$ cat src/rtl/instr_encoder.sv
// rtl/instr_encoder.sv - RV32I instruction encoder with one-deep registered output stage
module instr_encoder #(
    parameter int                ADDR_W    = 32,
    parameter logic [ADDR_W-1:0] BASE_ADDR = '0
) (
    input  logic              clk,
    input  logic              rst_n,
    input  logic              flush,
    input  logic              in_valid,
    output logic              in_ready,
    input  logic [2:0]        in_fmt,
    input  logic [6:0]        in_opcode,
    input  logic [4:0]        in_rd,
    input  logic [4:0]        in_rs1,
    input  logic [4:0]        in_rs2,
    input  logic [2:0]        in_funct3,
    input  logic [6:0]        in_funct7,
    input  logic [31:0]       in_imm,
    output logic              out_valid,
    input  logic              out_ready,
    output logic [31:0]       out_instr,
    output logic [ADDR_W-1:0] out_addr,
    output logic              out_err,
    output logic [15:0]       err_cnt
);

    localparam logic [2:0]  FMT_I = 3'd0;
    localparam logic [2:0]  FMT_S = 3'd1;
    localparam logic [2:0]  FMT_B = 3'd2;
    localparam logic [2:0]  FMT_J = 3'd3;
    localparam logic [2:0]  FMT_R = 3'd4;
    localparam logic [31:0] NOP   = 32'h0000_0013;

    logic [ADDR_W-1:0] addr_cnt;
    logic [31:0]       packed_word;
    logic              field_err;
    logic              accept;

    // A signed value fits in N bits when all bits from N-1 upward agree
    logic fits_12, fits_13, fits_21;
    assign fits_12 = (&in_imm[31:11]) | ~(|in_imm[31:11]);
    assign fits_13 = (&in_imm[31:12]) | ~(|in_imm[31:12]);
    assign fits_21 = (&in_imm[31:20]) | ~(|in_imm[31:20]);

    assign in_ready = !flush && (!out_valid || out_ready);
    assign accept   = in_valid && in_ready;

    // Pack the fields per format and flag immediates the format cannot express
    always_comb begin
        packed_word = NOP;
        field_err   = 1'b0;
        unique case (in_fmt)
            FMT_I: begin
                packed_word = {in_imm[11:0], in_rs1, in_funct3, in_rd, in_opcode};
                field_err   = !fits_12;
            end
            FMT_S: begin
                packed_word = {in_imm[11:5], in_rs2, in_rs1, in_funct3, in_imm[4:0], in_opcode};
                field_err   = !fits_12;
            end
            FMT_B: begin
                packed_word = {in_imm[12], in_imm[10:5], in_rs2, in_rs1, in_funct3,
                               in_imm[4:1], in_imm[11], in_opcode};
                field_err   = !fits_13 || in_imm[0];
            end
            FMT_J: begin
                packed_word = {in_imm[20], in_imm[10:1], in_imm[11], in_imm[19:12],
                               in_rd, in_opcode};
                field_err   = !fits_21 || in_imm[0];
            end
            FMT_R: begin
                packed_word = {in_funct7, in_rs2, in_rs1, in_funct3, in_rd, in_opcode};
                field_err   = 1'b0;
            end
            default: begin
                packed_word = NOP;
                field_err   = 1'b1;
            end
        endcase
    end

    // Output register, address counter and saturating error counter
    always_ff @(posedge clk or negedge rst_n) begin
        if (!rst_n) begin
            out_valid <= 1'b0;
            out_instr <= '0;
            out_err   <= 1'b0;
            out_addr  <= BASE_ADDR;
            addr_cnt  <= BASE_ADDR;
            err_cnt   <= '0;
        end else if (flush) begin
            out_valid <= 1'b0;
            out_err   <= 1'b0;
            addr_cnt  <= BASE_ADDR;
        end else if (accept) begin
            out_valid <= 1'b1;
            out_instr <= field_err ? NOP : packed_word;
            out_err   <= field_err;
            out_addr  <= addr_cnt;
            addr_cnt  <= addr_cnt + ADDR_W'(4);
            if (field_err && err_cnt != 16'hFFFF) begin
                err_cnt <= err_cnt + 16'd1;
            end
        end else if (out_ready) begin
            out_valid <= 1'b0;
        end
    end

endmodule

$ cat config.mk
export PLATFORM = asap7
export DESIGN_NAME = instr_encoder
export DESIGN_NICKNAME = d
export VERILOG_FILES = /design/src/rtl/instr_encoder.sv
export SDC_FILE = /design/constraint.sdc
export NUM_CORES = 1
export LEC_CHECK = 0
export BUFFER_PORTS_ARGS = -buffer_cell BUFx2_ASAP7_75t_R
export CAP_MARGIN = 20
export CORE_MARGIN = 1.5
export CORE_UTILIZATION = 55
export CORNER = TC
export DETAILED_ROUTE_END_ITERATION = 6
export GPL_TIMING_DRIVEN = 0
export PLACE_DENSITY_LB_ADDON = 0.15
export SETUP_SLACK_MARGIN = 40.0
export SLEW_MARGIN = 20
export SYNTH_ARGS = -nofsm -noshare
export SYNTH_HDL_FRONTEND = slang
export SYNTH_SLANG_ARGS = --single-unit
$ cat constraint.sdc
# times in ps, capacitances in fF
create_clock -name clk -period 820 [get_ports clk]
set_input_delay 41 -clock clk [delete_from_list [all_inputs] [get_ports clk]]
set_output_delay 41 -clock clk [all_outputs]
set_load 5 [all_outputs]
==> run_results.csv, run 1 <==
group,metric,value,unit
worst_setup_path,timing.critical_path.mode_cell,"OR4x1",
finish,instances_no_fill,1019,
logic_synthesis,netlist_top_cells_area,"DFFASRHQNx1 48%, INVx1 5.3%, OAI22x1 4.7%",
route,drc,0,
worst_setup_path,critPathTopFamily,"simple AND/OR/NAND/NOR gates",
finish,num-fill-cells,846,
floorplanning,ios,155,
finish,drive_gt1_share,38.2,%
timing,finalSetupViolCount,0,
logic_synthesis,synth_largest_area_cell,"DFFASRHQNx1",
logic_synthesis,synth_cell_types,30,
route,drtAntennaViolNets,0,
finish,final_design_area_no_fill,111,µm²
route,drt_wl_total,2070,µm
worst_setup_path,capturing_element_type_of_the_critical_path,"register",
run_status,status,"complete, no violations",
run,cap_violations,0,
logic_synthesis,synthesized_area,86.6,µm²
finish,synthToLayoutAreaGrowth,28.6,%
worst_setup_path,crit_start,"addr_cnt[3]",
worst_setup_path,worst-path-buf-inv,1,
worst_setup_path,largest_stage_delay_on_the_critical_path,87,ps
route,detail_route.iter0.violations,203,
clock_network,cts.sinks,110,
clock_network,cts_buffer_depth,2,
clock_network,htree_num_levels,3,
power_and_ir_drop,ir_drop,0.00136,V
worst_setup_path,critPathSlowestCell,"DFFASRHQNx1",
timing,layout_worst_path_cycle_share,52.9,%
timing,fmax,2310,MHz
timing,fin_worst_skew,6.26,ps
logic_synthesis,syn_avg_cell_area,0.144,µm²
timing,hold_viol_final,0,
finish,mostFrequentLayoutCells,"232 x BUFx2, 110 x DFFASRHQNx1, 110 x TIEHIx1",
worst_setup_path,timing.critical_path.arrival,486,ps
floorplanning,core.rowCount,46,
route,drt_first_pass_iters,4,
route,vias,6984,
clock_network,clk-insertion-delay-late,69,ps
logic_synthesis,ys_warn_count,1,
power_and_ir_drop,p_leak,77.2,nW
finish,antenna_diode_count,0,
worst_setup_path,crit_chain,"OR4x1, OR5x1, BUFx3, OR4x1, OR3x1, OR4x1, XOR2x2, AND2x2",
placement,buffer_ports.inserted,148,
worst_setup_path,required,872,ps
floorplanning,core,156,µm²
clock_network,cts_root_buffer,"BUFx4",
floorplanning,start_util,55.7,%
worst_setup_path,critical_path.reg2reg.startpoint,"addr_cnt[3]",
power_and_ir_drop,p_per_area,3220,nW/µm²
timing,fin_hold_ws,2.80,ps
global_routing,via_count_of_the_first_global_routing_pass,6417,
logic_synthesis,synth_flop_cell,"DFFASRHQNx1",
logic_synthesis,synth_seq_area_share,48.2,%
logic_synthesis,asyncSetResetFlopFracSynth,100,%
placement,dp_hpwl,1550,µm
placement,place_inst,953,
timing,setup_total_negative_slack,0,ps
global_routing,grt_max_degree,45,
clock_network,cts-buffers-inserted,9,
floorplanning,chipWidth,15.5,µm
timing,rsz0062_at_grt,"false",
worst_setup_path,critical_path.max_fanout,8,
timing,slew_headroom,71.1,%
route,drt-vias-per-instance,6.85,
power_and_ir_drop,power,0.000359,W
placement,finalWeightedCongestion,0.571,
global_routing,grt_use_total,10.4,%
clock_network,cts_tree,"built",
logic_synthesis,synth_largest_type_area_fraction,48.2,%
timing,report.final.slew_viol_count,0,
placement,placement_stage_cell_area,106,µm²
worst_setup_path,class_of_the_most_critical_setup_path,"register to register",
floorplanning,die_y,15.5,µm
min_path,hp-class,"input pin to register",
logic_synthesis,yosys_register_bits,110,
finish,fin_nets,994,
global_routing,global_route.overflow_total,0,
clock_network,cts_setup_buffers,0,
logic_synthesis,postSynthCellCount,601,
route,wl_per_cell,2.03,µm
finish,layout_commonest_cell,"BUFx2",
global_routing,first_pass_grt_wire_length,3290,µm
worst_setup_path,timing.critical_path.from_type,"register",
clock_network,clkSlewWorstSetupHoldPaths,33,ps
timing,measured_slew_at_the_worst_slew_check_pin,92.4,ps
timing,period_minus_slack,434,ps
floorplanning,fp.dieArea,242,µm²
clock_network,number_of_resized_instances_in_the_post_cts_repair_step,0,
min_path,hp-start,"in_opcode[6]",
[cells in the mapped netlist, types with 2 or more instances]
| cell type | number |
|---|---|
| AND3x1 | 19 |
| OAI22x1 | 28 |
| AOI22x1 | 23 |
| OR5x1 | 11 |
| XOR2x2 | 11 |
| OR3x1 | 35 |
| AO21x1 | 28 |
| OA22x2 | 4 |
| AND2x2 | 27 |
| BUFx3 | 2 |
| AND4x1 | 5 |
| OR2x2 | 7 |
| AOI21x1 | 4 |
| INVx1 | 104 |
| NAND2x1 | 38 |
| OR4x1 | 26 |
| OA21x2 | 34 |
| BUFx2 | 34 |
| OAI21x1 | 11 |
| AO32x1 | 2 |
| DFFASRHQNx1 | 110 |
| OA211x2 | 4 |
| XNOR2x2 | 14 |
| NOR2x1 | 14 |
[worst paths after layout]
| path | endpoint | slack (ps) | cells past startpoint |
|---|---|---|---|
| setup reg to reg | addr_cnt[27] | 386 | 8 |
| hold reg to reg | out_instr[6] | 55 | 1 |
| hold / removal | out_instr[6] | 3 | 4 |
| min in group asynchronous | out_instr[27] | 13 | 3 |
| max in group asynchronous | out_addr[12] | 719 | 4 |
| setup / recovery | addr_cnt[27] | 386 | 8 |
[cell families after synthesis]
logic type	after synthesis	share of synthesized area (%)
buf+inv	141	8.39
xor+xnor	25	4.63
simple gates	184	19.6
other cells	2	0.101
flops	110	48.2
compound gates	139	19.1
[power breakdown]
part           leakage (nW)  switching (W)  internal, W  total [W]
logic                  57.8      0.0000775    0.0000512   0.000129
registers              17.5      0.0000123     0.000133   0.000145
clock network          1.97      0.0000555    0.0000290  0.0000845
total                  77.2       0.000145     0.000213   0.000359
[layer usage]
| metal | up-vias | track usage (%) | wire length (µm) |
|---|---|---|---|
| M1 | 2547 | - | - |
| M2 | 3775 | 23.8 | 731 |
| M3 | 554 | 20.1 | 966 |
| M4 | 104 | 3.30 | 250 |
| M5 | 4 | 3.67 | 120 |
| M6 | 0 | 0 | 0 |
| M7 | - | 0 | 0 |
[area by class of cell]
| class | instances | area (µm²) | area share [%] |
|---|---|---|---|
| flip-flops and latches | 110 | 41.7 | 37.4 |
| clock buffers | 11 | 1.17 | 1.05 |
| clock inverters | 5 | 0.904 | 0.812 |
| inverters | 105 | 4.61 | 4.14 |
| tie cells | 112 | 4.90 | 4.40 |
| repair buffers | 200 | 15.2 | 13.7 |
| plain buffers | 36 | 2.65 | 2.38 |
| well taps | 92 | 2.68 | 2.41 |
| multi-input cells | 348 | 37.5 | 33.7 |
[worst min-delay path, stage by stage]
cell and delay (ps):
BUFx2 15, BUFx2 17, INVx1 9, OAI22x1 9
[repair_timing]
action	in CTS	in global routing
endpoints found under the hold margin	66	0
endpoints found under the setup margin	0	0
hold buffers	50	0
[per-stage QoR]
step           worst slack [ps]  utilization [%]
3_3_place_gp                400             67.4
5_1_grt                     378             71.6
2_1_floorplan               419                -
3_5_place_dp                398             67.9
4_1_cts                     390             71.6
6_report                    386             71.6
[sequential cells by signal, summed over array words and instances (netlist names)]
register and cells:
out_err 1, out_addr 30, addr_cnt 30, out_instr 32, err_cnt 16, out_valid 1
No activity file was read; power rests on OpenSTA's default activity.
==> inputs of run 2 (changes only) <==
- ABC_AREA: default -> 1
- clock period: 820 -> 450 ps (I/O delays scaled with it)
==> run 2 against run 1 <==
Power up 56%. Clock power up 94%. Flip-flop and latch count unchanged. Synthesized cell count up 22%. Die area up 13%. Non-clock buffer count up 22. Fmax up 27%. Worst setup slack worse by 280 ps. Utilization down 0.13 points. Critical path type unchanged.
==> run_results.csv, run 2 <==
group,metric,value,unit
worst_setup_path,critical_path.max_fanout,10,
route,detail_route.iter0.violations,95,
placement,place_inst,1092,
clock_network,clk-insertion-delay-late,70,ps
worst_setup_path,capturing_element_type_of_the_critical_path,"register",
clock_network,cts_buffer_depth,2,
power_and_ir_drop,switching_share,41.8,%
route,vias,7622,
logic_synthesis,synth_seq_area_share,41.4,%
placement,finalWeightedCongestion,0.554,
run_status,status,"complete, no violations",
run,cap_violations,0,
finish,layout_commonest_cell,"BUFx2",
route,drtAntennaViolNets,0,
logic_synthesis,yosys_register_bits,110,
global_routing,global_route.overflow_total,0,
logic_synthesis,synth_cell_types,41,
global_routing,grt_max_degree,47,
timing,fmax,2930,MHz
clock_network,number_of_resized_instances_in_the_post_cts_repair_step,0,
power_and_ir_drop,power_frac_seq,37.3,%
worst_setup_path,class_of_the_most_critical_setup_path,"register to register",
clock_network,clkSlewWorstSetupHoldPaths,34,ps
clock_network,cts_root_buffer,"BUFx4",
finish,finish.utilization,71.4,%
finish,antenna_diode_count,0,
finish,drive_gt1_share,31.1,%
timing,finalSetupViolCount,0,
power_and_ir_drop,clockPowerShare,29.3,%
logic_synthesis,ys_warn_count,1,
worst_setup_path,critPathSlowestCell,"DFFASRHQNx1",
power_and_ir_drop,p_leak,91.8,nW
timing,setup_total_negative_slack,0,ps
timing,rsz0062_at_grt,"false",
min_path,holdPathStages,6,
power_and_ir_drop,cell_internal_pwr,0.000326,W
timing,hold_viol_final,0,
clock_network,cts.sinks,110,
route,drt-vias-per-instance,6.45,
route,drc,0,
finish,top_regs,"out_instr (32), addr_cnt (30), out_addr (30)",
placement,buffer_ports.inserted,151,
power_and_ir_drop,p_switching,0.000234,W
finish,synthToLayoutAreaGrowth,26.6,%
floorplanning,die_y,16.5,µm
floorplanning,ios,155,
clock_network,cts_hold_repair.buffers,71,
worst_setup_path,required,502,ps
clock_network,cts_setup_buffers,0,
clock_network,cts-buffers-inserted,9,
floorplanning,core,179,µm²
route,drt_wl_total,2230,µm
global_routing,first_pass_grt_wire_length,3570,µm
clock_network,htree_num_levels,3,
logic_synthesis,netlist_top_cells_area,"DFFASRHQNx1 41%, NOR2x1 7.5%, INVx1 5.9%",
worst_setup_path,timing.critical_path.arrival,393,ps
global_routing,grt_use_total,9.80,%
clock_network,cts_tree,"built",
worst_setup_path,crit_chain,"NOR2x2, NAND3x2, NOR2x1, NAND2x1, NOR2x1, NAND3x1, OAI21x1, BUFx6f, OAI21x1, NAND2x2",
finish,instances_no_fill,1181,
logic_synthesis,asyncSetResetFlopFracSynth,100,%
logic_synthesis,netlist_top_cells_count,"136 x INVx1, 110 x DFFASRHQNx1, 87 x NOR2x1",
logic_synthesis,synth_flop_cell,"DFFASRHQNx1",
timing,fin_worst_skew,6.05,ps
route,drt_first_pass_iters,4,
logic_synthesis,postSynthCellCount,731,
logic_synthesis,synth_largest_area_cell,"DFFASRHQNx1",
timing,layout_worst_path_cycle_share,75.9,%
placement,dp_hpwl,1700,µm
timing,measured_slew_at_the_worst_slew_check_pin,119,ps
floorplanning,start_util,56.4,%
worst_setup_path,r2r.worst_path.cells,10,
floorplanning,fp.dieArea,274,µm²
worst_setup_path,largest_stage_delay_on_the_critical_path,86,ps
logic_synthesis,synth_largest_type_area_fraction,41.4,%
timing,report.final.slew_viol_count,0,
power_and_ir_drop,ir_drop,0.00201,V
finish,mostFrequentLayoutCells,"235 x BUFx2, 136 x INVx1, 110 x DFFASRHQNx1, 110 x TIEHIx1, 87 x NOR2x1",
global_routing,via_count_of_the_first_global_routing_pass,7170,
floorplanning,core.rowCount,49,
finish,top_register,"out_instr",
min_path,hp-class,"input pin to register",
worst_setup_path,timing.critical_path.from_type,"register",
power_and_ir_drop,p_per_area,4380,nW/µm²
logic_synthesis,syn_avg_cell_area,0.138,µm²
timing,period_minus_slack,342,ps
logic_synthesis,synthMostInstantiatedCell,"INVx1",
logic_synthesis,synthesized_area,101,µm²
finish,largest_register_ffs,32,
timing,slew_headroom,62.8,%
finish,fin_nets,1150,
floorplanning,chipWidth,16.5,µm
power_and_ir_drop,comb_power_share,33.4,%
route,wl_per_cell,1.89,µm
run 2: cell types whose count changed after synthesis, sizes merged, moves of 13 or more:
cell	change
AND2	-22
AO21	+18
OR4	-20
INV	+39
AO22	+13
NAND2	+45
OA21	-24
OR3	-29
NAND3	+24
AOI22	-16
NOR2	+76
AND3	+13
XNOR2	-14
OAI21	+31
run 2: per-stage QoR:
| step | instance area (µm²) | total power, W | setup slack (ps) | hold WS, ps |
|---|---|---|---|---|
| final | 128 | 0.000559 | 108 | 1.84 |
| after detailed placement | 120 | 0.000391 | 108 | 38.6 |
| after floorplan | 106 | 0.000339 | 134 | 1.34 |
| after CTS | 127 | 0.000560 | 106 | 0.882 |
| after global placement | 119 | 0.000387 | 114 | 46.5 |
| after global routing | 128 | 0.000578 | 92.2 | 0.425 |
run 2: cells by family after synthesis:
kind of cell    synth area share, %
xor+xnor                       2.23
other cells                  0.0868
simple gates                   27.3
flops                          41.4
compound gates                 19.1
buf+inv                        9.95
run 2: per-layer routing:
layer  part of all wire, %  vias to the layer above  wire (µm)  track usage (%)
M7                       0                        -          0                0
M3                      49                      470       1100             19.7
M6                       0                        0          0                0
M4                      11                      107        235             3.59
M2                      36                     4126        792             21.8
M5                     4.4                        0         99             2.82
M1                       -                     2919          -                -
run 2: final cells by class:
| type | instances | area [µm²] |
|---|---|---|
| Buffer | 32 | 3.47 |
| Clock buffer | 11 | 1.33 |
| Clock inverter | 5 | 0.671 |
| Fill cell | 1007 | 51.0 |
| Inverter | 144 | 6.56 |
| Multi-Input combinational cell | 443 | 49.0 |
| Sequential cell | 110 | 41.7 |
| Tap cell | 98 | 2.86 |
| Tie cell | 112 | 4.90 |
| Timing Repair Buffer | 226 | 17.1 |
run 2: path summary, 6_finish.rpt:
kind                          startpoint            end  slack [ps]
hold reg to reg            out_instr[26]  out_instr[26]          56
hold / removal              in_funct3[1]  out_instr[13]           2
min in group asynchronous          rst_n   out_instr[4]           3
setup / recovery              err_cnt[0]     err_cnt[5]         108
max in group asynchronous          rst_n   addr_cnt[12]         388
setup reg to reg              err_cnt[0]     err_cnt[5]         108
run 2: power by group through the flow:
| stage | combinational, W | sequential, W | clock, W |
|---|---|---|---|
| detailed placement | 0.000176 | 0.000215 | 0 |
| finish | 0.000187 | 0.000209 | 0.000164 |
| global placement | 0.000172 | 0.000215 | 0 |
| CTS | 0.000187 | 0.000209 | 0.000164 |
| floorplan | 0.000126 | 0.000213 | 0 |
| global route | 0.000195 | 0.000210 | 0.000173 |
run 2: worst max-delay path: cells and delay by family (launching register included):
kind                   cells  cell delay, ps
flip-flops                 1              86
buffers and inverters      1              39
AO/OA/AOI/OAI              2              58
AND/OR/NAND/NOR            7             138
==> inputs of run 3 (changes only) <==
- clock period: 450 -> 333 ps (I/O delays scaled with it)
==> run 3 against run 2 <==
Clock skew shrank 0.16 ps. Flip-flop and latch count unchanged. Sequential power grew 34%. Combinational power is 49% higher. Utilization is 2.8 points higher. Design area up 3.9%. Worst setup slack got worse by 67 ps. First-iteration DRC count increased by 34%. Clock-buffer cell count up 2. Worst hold slack better by 0.065 ps. Non-clock buffer count increased by 56. Critical endpoint is now err_cnt[11].
==> run_results.csv, run 3 (synthesized netlist as in run 2, its figures left out) <==
group,metric,value,unit
run_status,status,"complete, no violations",
placement,dp_hpwl,1710,µm
worst_setup_path,crit_chain,"INVx8, NAND3x2, NOR3x2, BUFx3, NAND2x1, NOR2x1, XOR2x2, NAND3x1, NAND2x2",
clock_network,cts_buffer_depth,2,
floorplanning,core.rowCount,49,
timing,period_minus_slack,292,ps
worst_setup_path,required,384,ps
finish,drive_gt1_share,35.1,%
route,wl_per_cell,1.88,µm
route,m3_length,1160,µm
finish,top_register,"out_instr",
global_routing,grt_max_degree,47,
global_routing,grt_use_total,10.1,%
route,detail_route.wirelength.m2,821,µm
power_and_ir_drop,ir_drop,0.00270,V
timing,rsz0062_at_grt,"true",
min_path,hp-class,"input pin to register",
route,drc,0,
timing,setup_total_negative_slack,0,ps
global_routing,global_route.overflow_total,0,
clock_network,cts-buffers-inserted,9,
min_path,hp-start,"in_opcode[3]",
timing,hold_viol_final,0,
placement,placement_stage_cell_area,120,µm²
worst_setup_path,timing.critical_path.arrival,342,ps
worst_setup_path,crit_start,"err_cnt[3]",
placement,finalWeightedCongestion,0.562,
worst_setup_path,capturing_element_type_of_the_critical_path,"register",
finish,mostFrequentLayoutCells,"273 x BUFx2, 136 x INVx1, 110 x DFFASRHQNx1, 110 x TIEHIx1, 85 x NOR2x1",
floorplanning,die_y,16.5,µm
timing,fmax,3430,MHz
timing,measured_slew_at_the_worst_slew_check_pin,173,ps
worst_setup_path,critPathSlowestCell,"DFFASRHQNx1",
clock_network,cts.sinks,110,
timing,finalSetupViolCount,0,
worst_setup_path,largest_stage_delay_on_the_critical_path,86,ps
placement,place_inst,1092,
timing,slew_headroom,46.0,%
worst_setup_path,class_of_the_most_critical_setup_path,"register to register",
timing,layout_worst_path_cycle_share,87.6,%
power_and_ir_drop,p_leak,98.1,nW
timing,report.final.slew_viol_count,0,
finish,fin_nets,1206,
clock_network,clkSlewWorstSetupHoldPaths,32,ps
finish,final_design_area_no_fill,133,µm²
floorplanning,start_util,56.4,%
worst_setup_path,timing.critical_path.from_type,"register",
finish,top_regs,"out_instr (32), addr_cnt (30), out_addr (30)",
floorplanning,fp.dieArea,274,µm²
global_routing,first_pass_grt_wire_length,3660,µm
route,vias,8118,
power_and_ir_drop,p_per_area,5840,nW/µm²
finish,instances_no_fill,1237,
floorplanning,core,179,µm²
worst_setup_path,critical_path.reg2reg.startpoint,"err_cnt[3]",
route,m4RoutedLength,239,µm
global_routing,via_count_of_the_first_global_routing_pass,7418,
run,cap_violations,0,
route,drt_first_pass_iters,4,
finish,antenna_diode_count,0,
route,drt-vias-per-instance,6.56,
clock_network,clk-insertion-delay-late,68,ps
clock_network,htree_num_levels,3,
route,detail_route.iter0.violations,127,
finish,layout_commonest_cell,"BUFx2",
placement,buffer_ports.inserted,151,
finish,largest_register_ffs,32,
route,drtAntennaViolNets,0,
finish,synthToLayoutAreaGrowth,31.5,%
clock_network,cts_tree,"built",
timing,fin_worst_skew,5.88,ps
floorplanning,chipWidth,16.5,µm
worst_setup_path,critical_path.max_fanout,4,
route,drt_wl_total,2320,µm
floorplanning,ios,155,
clock_network,cts_root_buffer,"BUFx4",
## run 3: changes by cell type in the layout (fill, tap and decap cells not counted), sizes merged
cell | before | now
INV | 148 | 146
BUF | 269 | 327
## run 3: through the flow
stage	power [W]	setup WS [ps]	utilization, %	hold WS [ps]
after floorplan	0.000459	17.7	-	-4.51
after global placement	0.000524	-3.60	66.9	41.5
after detailed placement	0.000528	-6.89	67.4	35.3
after CTS	0.000768	39.9	73.7	0.0148
after global routing	0.000799	30.8	74.3	-0.00853
final	0.000774	41.2	74.3	1.91
## run 3: final timing paths
| kind | end | slack [ps] | cells after the start |
|---|---|---|---|
| setup / recovery | err_cnt[11] | 41 | 9 |
| hold / removal | out_instr[3] | 2 | 5 |
| setup reg to reg | err_cnt[11] | 41 | 9 |
| hold reg to reg | out_instr[15] | 56 | 1 |
| max in group asynchronous | addr_cnt[24] | 239 | 5 |
| min in group asynchronous | err_cnt[11] | 13 | 5 |
## run 3: cell type report
type / count / area, µm²
Clock inverter: 3 / 0.525
Tie cell: 112 / 4.90
Buffer: 32 / 3.51
Fill cell: 943 / 46.0
Inverter: 144 / 6.58
Sequential cell: 110 / 41.7
Timing Repair Buffer: 282 / 21.6
Tap cell: 98 / 2.86
Multi-Input combinational cell: 443 / 49.5
Clock buffer: 13 / 1.44
## run 3: metal layers
layer | part of all wire, % | global-route usage (%) | vias to the layer above
M1 | - | - | 3030
M2 | 35 | 22.6 | 4401
M3 | 50 | 20.5 | 569
M4 | 10 | 2.73 | 118
M5 | 4.6 | 3.53 | 0
M6 | 0 | 0 | 0
M7 | 0 | 0 | -
## run 3: timing repair
action	CTS	global route
gates resized for setup	4	7
hold buffers	108	2
endpoints found under the setup margin	29	26
gates cloned	0	1
setup buffers	12	6
pin swaps	4	2
hold endpoints to repair	80	2
## run 3: critical path, delay by kind of cell (launching register included)
kind / cells / cell delay [ps]
simple gates: 6 / 107
buf+inv: 2 / 42
xor+xnor: 1 / 37
flops: 1 / 86
## run 3: power breakdown
group	internal [W]	switching (W)	total, W	leakage [nW]
clock	0.0000836	0.000131	0.000215	2.14
sequential	0.000262	0.0000182	0.000280	16.1
combinational	0.000113	0.000166	0.000279	79.8
total	0.000459	0.000316	0.000774	98.1
